===== src/rtl/serial_adder_pkg.sv =====
// Shared types for the bit-serial adder.
// State encoding; the spare code behaves as IDLE.
package serial_adder_pkg;

   typedef enum logic [1:0] {
      ST_IDLE = 2'd0,
      ST_RUN  = 2'd1,
      ST_DONE = 2'd2,
      ST_RSVD = 2'd3
   } state_e;

endpackage


===== src/rtl/full_adder.sv =====
// 1-bit full adder cell.
// Used as the single bit-slice of the serial adder.
module full_adder (
   input  logic in1,
   input  logic in2,
   input  logic carryin,
   output logic sum,
   output logic carry
);

   logic p;

   assign p     = in1 ^ in2;
   assign sum   = p ^ carryin;
   assign carry = (in1 & in2) | (carryin & p);

endmodule


===== src/rtl/serial_adder.sv =====
// Bit-serial WIDTH-bit adder, LSB first.
// One full_adder slice with a registered carry.
module serial_adder
   import serial_adder_pkg::*;
#(
   parameter int WIDTH = 8
) (
   input  logic             clk,
   input  logic             rst_n,
   input  logic             start,
   input  logic [WIDTH-1:0] a,
   input  logic [WIDTH-1:0] b,
   input  logic             cin,
   output logic             busy,
   output logic             done,
   output logic [WIDTH-1:0] sum,
   output logic             cout
);

   localparam int CW = $clog2(WIDTH);
   localparam logic [CW-1:0] CNT_LAST = CW'(WIDTH - 1);

   state_e           state_q;
   logic [WIDTH-1:0] sh_a_q;
   logic [WIDTH-1:0] sh_b_q;
   logic [WIDTH-2:0] sh_s_q;
   logic [WIDTH-1:0] sh_s_d;
   logic             carry_q;
   logic [CW-1:0]    cnt_q;
   logic             busy_q;
   logic             done_q;
   logic [WIDTH-1:0] sum_q;
   logic             cout_q;
   logic             fa_s;
   logic             fa_c;

   full_adder u_fa (
      .in1     (sh_a_q[0]),
      .in2     (sh_b_q[0]),
      .carryin (carry_q),
      .sum     (fa_s),
      .carry   (fa_c)
   );

   // New sum bit enters at the MSB; after WIDTH bits it is LSB-aligned.
   assign sh_s_d = {fa_s, sh_s_q};

   // FSM with operand/sum shifters, carry, counter and registered outputs.
   always_ff @(posedge clk or negedge rst_n) begin
      if (!rst_n) begin
         state_q <= ST_IDLE;
         sh_a_q  <= '0;
         sh_b_q  <= '0;
         sh_s_q  <= '0;
         carry_q <= 1'b0;
         cnt_q   <= '0;
         busy_q  <= 1'b0;
         done_q  <= 1'b0;
         sum_q   <= '0;
         cout_q  <= 1'b0;
      end else begin
         done_q <= 1'b0;
         unique case (state_q)
            ST_RUN: begin
               sh_a_q  <= sh_a_q >> 1;
               sh_b_q  <= sh_b_q >> 1;
               sh_s_q  <= sh_s_d[WIDTH-1:1];
               carry_q <= fa_c;
               if (cnt_q == CNT_LAST) begin
                  sum_q   <= sh_s_d;
                  cout_q  <= fa_c;
                  busy_q  <= 1'b0;
                  done_q  <= 1'b1;
                  state_q <= ST_DONE;
               end else begin
                  cnt_q <= cnt_q + 1'b1;
               end
            end
            default: begin
               if (start) begin
                  sh_a_q  <= a;
                  sh_b_q  <= b;
                  carry_q <= cin;
                  cnt_q   <= '0;
                  busy_q  <= 1'b1;
                  state_q <= ST_RUN;
               end else begin
                  state_q <= ST_IDLE;
               end
            end
         endcase
      end
   end

   assign busy = busy_q;
   assign done = done_q;
   assign sum  = sum_q;
   assign cout = cout_q;

endmodule


===== config.mk =====
export PLATFORM = asap7
export DESIGN_NAME = serial_adder
export DESIGN_NICKNAME = d
export VERILOG_FILES = /design/src/rtl/serial_adder_pkg.sv /design/src/rtl/full_adder.sv /design/src/rtl/serial_adder.sv
export SDC_FILE = /design/constraint.sdc
export NUM_CORES = 1
export LEC_CHECK = 0
export BUFFER_PORTS_ARGS = -buffer_cell BUFx2_ASAP7_75t_R
export CAP_MARGIN = 10
export CORE_ASPECT_RATIO = 0.9
export CORE_UTILIZATION = 34
export CORNER = BC
export DETAILED_ROUTE_END_ITERATION = 16
export PLACE_DENSITY = 0.5
export SKIP_CTS_REPAIR_TIMING = 1
export SYNTH_ARGS = -nofsm -noshare
export SYNTH_HDL_FRONTEND = slang
export SYNTH_SLANG_ARGS = --single-unit

===== constraint.sdc =====
# times in ps, capacitances in fF
create_clock -name clk -period 230 [get_ports clk]
set_input_delay 23 -clock clk [delete_from_list [all_inputs] [get_ports clk]]
set_output_delay 23 -clock clk [all_outputs]
set_load 1 [all_outputs]

# == Word level (Yosys, flattened, before mapping) ==
# Index checks and enable logic that the tools add are counted.
# op_classes
addsub,1
eq_ne,4
n_mux,17
bitwise,5
reduce_logical,4
# ops
operator,n
$mux 8,4
$mux 3,3
$mux 1,8
$reduce_and 2->1,3
$mux 2,2
$ne 2x2->1 const B,2
$add 3x1->3 const B,1
$eq 3x3->1 const B,1
$and 1x1->1,2
$eq 2x1->1 const B,1
$reduce_bool 2->1,1
$xor 1x1->1,2
$or 1x1->1,1
# word_totals
reg_bits,40
inputBits,20
word_cells,41

# == Depth between registers and ports, before layout ==
# Gate-level depths: netlist of run 1.
# depth
depth_word,4
mapped_depth,6
mapped_depth_nobuf,5

# == By module ==
# From an unflattened synthesis of run 1, not the netlist that was laid out.
# unflattened
cells_unflattened,198
hier_area_um2,29.393
# by_module_without_submodules
module,n_inst,cells_each,area_each_um2,seq_area_each_um2
serial_adder,1,195,29.043,15.163
full_adder,1,3,0.350,0.000

# == Worst setup path before layout of run 1 ==
# OpenSTA, ideal clock, no wires.
# synth_path
path_type,register to register
startpoint,register cnt_q[0]
endpoint,register cnt_q[0]
setup_ps,14.8
t_arrival_ps,156.3
required_ps,215.2
path_slack_ps,58.9
stages_incl_launch_ff,6
cell_sequence,DFFASRHQNx1 OR2x6 OR4x1 BUFx6f INVx8 OA31x2
# synth_between
elab_chain_cells,3
elab_cells_between_ends,6
# synth_rtl
item,line,text
"start, declared",serial_adder.sv:29,logic [CW-1:0] cnt_q;
"start signal, assigned",serial_adder.sv:76,cnt_q <= cnt_q + 1'b1;
$add 3x1->3 or $eq 3x3->1 (tied branches),"serial_adder.sv:76, serial_adder.sv:69",
$mux 3 or $ne 2x2->1 (tied branches),--,
$mux 3 or $reduce_and 2->1 (tied branches),--,
# Parallel ways exist; a longest one is shown, timed or not. The select of a mux whose other input is x is not followed.
# A chain may end at the register's enable or synchronous reset.

# == Final worst setup path of run 1 ==
# layout_path
startpoint,register cnt_q[0]
endpoint,register sum_q[4] (netlist: sum[4])
# layout_between
elab_chain_cells,2
# layout_rtl
item,line,text
$eq 3x3->1,serial_adder.sv:69,if (cnt_q == CNT_LAST) begin
$reduce_and 2->1 (no line),--,
"end signal, assigned",serial_adder.sv:70,sum_q <= sh_s_d;
"end, declared",serial_adder.sv:32,logic [WIDTH-1:0] sum_q;
# Every way passes these cells.

==> results.yml, run 1 <==
cts:
  cts_sinks: 40
  max-clock-path-buffers: 2
  cts_tree: "built"
  clkLatencyLatePin_ps: 38
  cts.reportedPaths.clkPinSlew_ps: 27
  htree_levels: 2
  numCtsBuffers: 5
  cts_root_buffer: "BUFx2"
timing:
  tightestPinTransition_ps: 134
  hold_viol: 0
  maxSlewViolCount: 0
  final.min_clock_period_ps: 185
  post-route-period-util_pct: 80.6
  fin_skew_ps: 2.86
  finalSetupViolCount: 0
  whs_ps: 3.06
  tns_ps: 0
  rsz0062_at_grt: "no"
  max-slew-margin-rel_pct: 58.0
  fmax_mhz: 5390
synthesis:
  yosys.area_share.simple_pct: 13.1
  synth_largest_area_cell: "DFFASRHQNx1"
  synth_area_um2: 29.1
  yosys.area.top_type_share_pct: 52.1
  ys.flop_type: "DFFASRHQNx1"
  ys_ff_latch: 40
  yosysMostFrequentCell: "DFFASRHQNx1"
  synth_fa_ha_area_share_pct: 0.701
  ys_warn_count: 1
  syn_inst: 191
  synth_comb_area_leader: "compound AO/OA/AOI/OAI gates"
  async_flop_share_pct: 100
  ys_seq_area_share_pct: 52.1
  avgSynthCellArea_um2: 0.152
  synth_compound_area_share_pct: 23.1
  synth_common_cells: "40 x DFFASRHQNx1, 37 x INVx1, 22 x OA21x2"
  synthXorXnorAreaFrac_pct: 0.551
  synth_cell_types: 29
  yosys-top-cells-area: "DFFASRHQNx1 52%, OA21x2 7.7%, AO221x1 7.5%, INVx1 5.6%, NOR2x1 5.1%"
detailed_routing:
  dr.pass1.iters: 3
  viasPerCell: 5.94
  num_vias: 1931
  wl_m2_um: 228
  drc_errors: 0
  drt_iter0_markers: 59
  ant_nets: 0
  finalWirelength_um: 529
  wl_per_cell_um: 1.63
  wl_m4_um: 33
  dr_wl_m3_um: 250
power_and_ir_drop:
  powerDensity_nw_per_um2: 37700
  leakage_nw: 15.0
  total_power_w: 0.00132
  vdd_drop_max_mv: 7.10
critical_path:
  rr_startpoint: "cnt_q[0]"
  end_kind: "flop"
  cp.required_ps: 256
  worstSetupPathType: "flop to flop"
  critPathArrivalTime_ps: 212
  path_max_fanout: 6
  r2r_slack_ps: 45
  cp-startpoint: "cnt_q[0]"
  start_kind: "flop"
placed_design:
  dp_hpwl_um: 362
  portBuffers: 30
  numPlacedInstances: 316
  place_congestion: 0.507
global_routing:
  grt_max_degree: 41
  grt_use_m4_pct: 1.91
  first_global_vias: 1914
  grt-ovfl-total: 0
  grt_busiest_layer: "M2"
  gr-usage-m3_pct: 10.7
  grt.m2_usage_pct: 12.7
  grt_pass1_wl_um: 881
  grt_usage_pct: 5.50
floorplanning:
  coreArea_um2: 84.0
  placementRows: 32
  die_h_um: 10.8
  die_area_um2: 127
  start_util_pct: 34.7
  ios: 31
  die_w_um: 11.8
flow_run:
  max_cap_viol_count: 0
layout:
  syn_to_final_growth_pct: 20.6
  final_nets: 282
  antenna_cells: 0
  drive_gt1_share_pct: 29.1
  final_cells: 325
worst_hold_path:
  hold_path.class: "input port to async pin"
status:
  status: "completed"
power by group:
group          switching (W)  internal, W  total, W
registers           0.000105     0.000456  0.000561
clock network      0.0000836    0.0000644  0.000148
logic               0.000287     0.000327  0.000614
flip-flops by register name, indices dropped and copies added, names as in the netlist:
name	count
state_q	2
sh_a_q	8
sh_b_q	8
carry_q	1
busy	1
sum	8
sh_s_q	7
done	1
cnt_q	3
cout	1
per-layer routing:
layer / part of all wire (%) / vias to the layer above
M5: 2.8 / 0
M4: 6.2 / 26
M6: 0 / 0
M1: - / 744
M2: 43 / 1085
M7: 0 / -
M3: 47 / 76
path summary, 6_finish.rpt:
path                       depth (start not counted)         to
min reg2reg                                        1     sum[3]
min in group clk                                   3  sh_a_q[3]
min                                                1  sh_a_q[1]
max reg2reg                                        4     sum[4]
max                                                4     sum[4]
max in group asynchronous                          1   cnt_q[0]
stage by stage:
stage          instance area (um^2)  util (%)  setup slack [ps]
6_report                       35.1      41.8              44.5
5_1_grt                        35.1      41.8              41.1
4_1_cts                        35.0      41.6              45.1
3_5_place_dp                   34.3      40.8              48.8
3_3_place_gp                   34.3      40.8              49.4
2_1_floorplan                  30.8         -              58.9
layout by cell type, fill, tap and decap left out:
master and instances:
OR5x1 4, OR3x1 1, INVx8 1, DFFASRHQNx1 40
OR4x1 1, NAND2x1 3, OA21x2 22, BUFx12 1
OAI21x1 1, OA31x2 1, AO22x1 1, AOI21x1 10
OA211x2 3, INVx1 37, AO221x1 15, OR3x4 1
FAx1 1, BUFx2 38, BUFx6f 1, OR2x6 1
INVx2 1, AOI22x1 1, NOR2x1 17, XOR2x2 1
AND3x1 6, TIEHIx1 40, BUFx3 5, AO21x1 2
AND5x1 5
cells by family after synthesis:
| group | after synthesis |
|---|---|
| flops | 40 |
| simple gates | 39 |
| buf+inv | 53 |
| xor+xnor | 1 |
| compound gates | 56 |
| other cells | 1 |
| fa+ha+maj | 1 |
worst max-delay path: stages (launching register included):
cell and delay [ps]:
DFFASRHQNx1 62, OR2x6 29, OR4x1 43, BUFx3 26, AOI21x1 10
cell type report:
type                            instances  area [um^2]
Timing Repair Buffer                   38         2.92
Multi-Input combinational cell         97         10.9
Sequential cell                        40         15.2
Fill cell                             476         48.9
Clock buffer                            7        0.671
Tie cell                               40         1.75
Tap cell                               64         1.87
Inverter                               39         1.82
(Power assumes the default switching activity.)
==> run 2: changes to the inputs <==
Settings changed: PLACE_DENSITY 0.5 to 0.52.
Clock period 230 ps to 150 ps, I/O delays scaled along.
==> results.yml, run 2 (same netlist as run 1, synthesis figures left out) <==
global_routing:
  gr-usage-m3_pct: 10.4
  first_global_vias: 1951
  grt-ovfl-total: 0
  grt_use_m4_pct: 1.94
  grt_usage_pct: 5.66
  grt_busiest_layer: "M2"
  grt_pass1_wl_um: 914
  grt.m2_usage_pct: 13.9
  grt_max_degree: 25
power_and_ir_drop:
  vdd_drop_max_mv: 10.2
  swShare_pct: 35.4
  total_power_w: 0.00215
  p_int_w: 0.00139
  pwr-share-comb_pct: 51.1
  p_clk_share_pct: 10.4
  seq_power_share_pct: 38.6
  powerDensity_nw_per_um2: 56200
  power.switching_w: 0.000762
  leakage_nw: 17.7
placed_design:
  dp_hpwl_um: 397
  portBuffers: 30
  pre_cts_slack_ps: -6.89
  place_congestion: 0.514
  numPlacedInstances: 334
floorplanning:
  die_area_um2: 127
  placementRows: 32
  start_util_pct: 34.7
  die_w_um: 11.8
  coreArea_um2: 84.0
  ios: 31
  die_h_um: 10.8
timing:
  max-slew-margin-rel_pct: 83.1
  rsz0062_at_grt: "yes"
  final.min_clock_period_ps: 153
  post-route-period-util_pct: 102
  hold_viol: 0
  tightestPinTransition_ps: 54.1
  maxSlewViolCount: 0
  tns_ps: -17.4
  setup_ws_ps: -3.37
  fin_skew_ps: 4.42
  fmax_mhz: 6520
  finalSetupViolCount: 6
detailed_routing:
  viasPerCell: 5.91
  wl_per_cell_um: 1.54
  finalWirelength_um: 556
  drt_iter0_markers: 61
  dr.pass1.iters: 4
  wl_m4_um: 39
  num_vias: 2133
  dr_wl_m3_um: 255
  ant_nets: 0
  wl_m2_um: 243
  drc_errors: 0
critical_path:
  r2r_slack_ps: -3
  cp.required_ps: 176
  worstSetupPathType: "flop to flop"
  start_kind: "flop"
  end_kind: "flop"
  reg2reg_to: "sum[3]"
  reg2regPathDepth: 4
  rr_startpoint: "cnt_q[1]"
  path_max_fanout: 6
  critPathArrivalTime_ps: 179
cts:
  cts_tree: "built"
  htree_levels: 2
  clkLatencyLatePin_ps: 40
  cts_root_buffer: "BUFx2"
  max-clock-path-buffers: 2
  cts_sinks: 40
  cts.reportedPaths.clkPinSlew_ps: 29
  numCtsBuffers: 5
layout:
  syn_to_final_growth_pct: 31.4
  antenna_cells: 0
  final_nets: 317
  layout_common_cells: "56 x BUFx2, 40 x DFFASRHQNx1, 40 x TIEHIx1"
  final_common_cell: "BUFx2"
  final_cells: 361
  drive_gt1_share_pct: 38.4
worst_hold_path:
  holdCritStartpoint: "a[5]"
  min_to: "sh_a_q[5]"
  hold_path.class: "input port to flop"
  worstHoldPathCells: 3
status:
  violations: "negative setup slack"
  status: "finished, violations left"
flow_run:
  max_cap_viol_count: 0
[run 2: worst max-delay path by stage]
stage / startpoint / to / slack [ps]
after floorplan: cnt_q[0] / cnt_q[0] / -16
after global routing: cnt_q[0] / sum[3] / -7
after global placement: cnt_q[1] / sum[3] / -6
final: cnt_q[1] / sum[3] / -3
after CTS: cnt_q[1] / sum[4] / -13
after detailed placement: cnt_q[1] / sum[4] / -7
[run 2: routing by layer]
| layer | vias to the layer above | share of wire, % |
|---|---|---|
| M1 | 815 | - |
| M2 | 1203 | 44 |
| M3 | 92 | 46 |
| M4 | 23 | 7.0 |
| M5 | 0 | 3.1 |
| M6 | 0 | 0 |
| M7 | - | 0 |
[run 2: stage by stage]
step / instance area, um^2 / util, % / hold slack, ps
2_1_floorplan: 30.9 / - / -1.90
3_3_place_gp: 36.0 / 42.9 / 22.4
3_5_place_dp: 36.0 / 42.9 / 22.7
4_1_cts: 36.7 / 43.7 / -22.0
5_1_grt: 38.3 / 45.6 / 0.821
6_report: 38.3 / 45.6 / 1.01
[run 2: area by class of cell]
type                    instances  area [um^2]
multi-input cells              97         10.9
fillers                       476         45.7
tie cells                      40         1.75
well taps                      64         1.87
flip-flops and latches         40         15.2
repair buffers                 73         6.02
clock buffers                   8        0.685
inverters                      39         1.84
[run 2: power by group through the flow]
stage	registers, W	clock network (W)	logic [W]
finish	0.000830	0.000223	0.00110
global route	0.000843	0.000234	0.00116
detailed placement	0.000844	0	0.00108
CTS	0.000830	0.000226	0.00109
global placement	0.000844	0	0.00108
floorplan	0.000847	0	0.000833
[run 2: worst max-delay path: stages (launching register included)]
cell and delay (ps):
DFFASRHQNx1 48, OR2x6 22, OR4x2 39, BUFx6f 20
AOI21x1 9
==> run 3: changes to the inputs <==
Clock period 150 ps to 140 ps, I/O delays scaled along.
==> results.yml, run 3 (same netlist as run 1, synthesis figures left out) <==
status:
  status: "finished, violations left"
  violations: "negative setup slack"
timing:
  finalSetupViolCount: 32
  post-route-period-util_pct: 110
  fin_skew_ps: 4.53
  fmax_mhz: 6510
  max-slew-margin-rel_pct: 82.3
  hold_viol: 0
  rsz0062_at_grt: "yes"
  final.min_clock_period_ps: 154
  tightestPinTransition_ps: 56.5
  maxSlewViolCount: 0
  setup_ws_ps: -13.6
critical_path:
  worstSetupPathType: "flop to flop"
  cp.required_ps: 166
  end_kind: "flop"
  start_kind: "flop"
  critPathArrivalTime_ps: 179
  path_max_fanout: 6
detailed_routing:
  ant_nets: 0
  drt_iter0_markers: 91
  wl_m4_um: 41
  dr_wl_m3_um: 265
  num_vias: 2141
  finalWirelength_um: 560
  dr.pass1.iters: 4
  drc_errors: 0
  viasPerCell: 5.83
  wl_per_cell_um: 1.53
  wl_m2_um: 233
floorplanning:
  start_util_pct: 34.7
  die_w_um: 11.8
  placementRows: 32
  ios: 31
  die_h_um: 10.8
  die_area_um2: 127
  coreArea_um2: 84.0
cts:
  cts.reportedPaths.clkPinSlew_ps: 29
  clkLatencyLatePin_ps: 40
  htree_levels: 2
  numCtsBuffers: 5
  cts_sinks: 40
  max-clock-path-buffers: 2
  cts_tree: "built"
  cts_root_buffer: "BUFx2"
layout:
  syn_to_final_growth_pct: 36.1
  final_nets: 323
  final_cells: 367
  antenna_cells: 0
  final_common_cell: "BUFx2"
  layout_common_cells: "57 x BUFx2, 40 x DFFASRHQNx1, 40 x TIEHIx1"
  drive_gt1_share_pct: 40.6
  fillers: 479
power_and_ir_drop:
  leakage_nw: 19.3
  powerDensity_nw_per_um2: 62700
  total_power_w: 0.00249
  vdd_drop_max_mv: 11.8
flow_run:
  max_cap_viol_count: 0
global_routing:
  grt_pass1_wl_um: 885
  grt_usage_pct: 5.56
  grt_max_degree: 41
  grt-ovfl-total: 0
  first_global_vias: 1940
placed_design:
  portBuffers: 30
  dp_hpwl_um: 399
  place_congestion: 0.511
  numPlacedInstances: 334
worst_hold_path:
  hold_path.class: "input port to async pin"
[run 3: cell count changes in the layout (fill, tap and decap cells not counted)]
cell     previous run  this run
BUFx6f              5        13
NOR2x2              0         1
NAND2x1             3         2
INVx1              36        35
NOR2x1             17        16
INVx4               0         1
NAND2x2             0         1
BUFx4f              2         0
BUFx2              56        57
BUFx12              0         2
BUFx3              17        14
[run 3: critical path, cell delays in order, from the launching register on]
cell and delay [ps]:
DFFASRHQNx1 48, OR2x6 22, OR4x2 39, BUFx6f 20
AOI21x1 9
[run 3: final cells by class]
class,instances,area (um^2),share of cell area (%)
Timing Repair Buffer,79,6.91,17.4
Multi-Input combinational cell,97,11.1,27.9
Inverter,39,1.88,4.75
Tie cell,40,1.75,4.42
Sequential cell,40,15.2,38.3
Clock buffer,8,1.01,2.54
Tap cell,64,1.87,4.71
[run 3: metal layers]
layer	vias to the layer above	share of wire, %	track usage [%]
M7	-	0	0
M6	0	0	0
M5	0	3.4	1.76
M2	1202	42	13.0
M1	827	-	-
M3	87	47	10.3
M4	25	7.3	2.26
[run 3: worst paths after layout]
| path | endpoint | cells past startpoint | slack (ps) | start |
|---|---|---|---|---|
| worst max register to register | sum[7] | 4 | -14 | cnt_q[0] |
| max in group asynchronous | sh_b_q[4] | 4 | 115 | rst_n |
| worst min-delay path | sh_a_q[1] | 4 | 6 | rst_n |
| worst max-delay path | sum[7] | 4 | -14 | cnt_q[0] |
| worst min register to register | sum[6] | 1 | 40 | sum[6] |
| min in group clk | cnt_q[2] | 3 | 6 | start |
[run 3: metrics by stage]
| stage | instance area [um^2] | setup slack, ps | utilization [%] | hold slack [ps] | TNS [ps] |
|---|---|---|---|---|---|
| finish | 39.6 | -13.6 | 47.2 | 5.61 | -174 |
| global route | 39.6 | -16.8 | 47.2 | 3.70 | -297 |
| CTS | 37.3 | -23.0 | 44.4 | -15.8 | -248 |
| detailed placement | 36.3 | -16.6 | 43.2 | 29.1 | -152 |
| global placement | 36.3 | -16.0 | 43.2 | 29.8 | -143 |
| floorplan | 31.1 | -26.2 | - | -2.90 | -246 |
[run 3: report_power, final]
part           internal (W)  switching, W
Combinational      0.000715      0.000558
Sequential         0.000748      0.000143
Clock              0.000177      0.000144
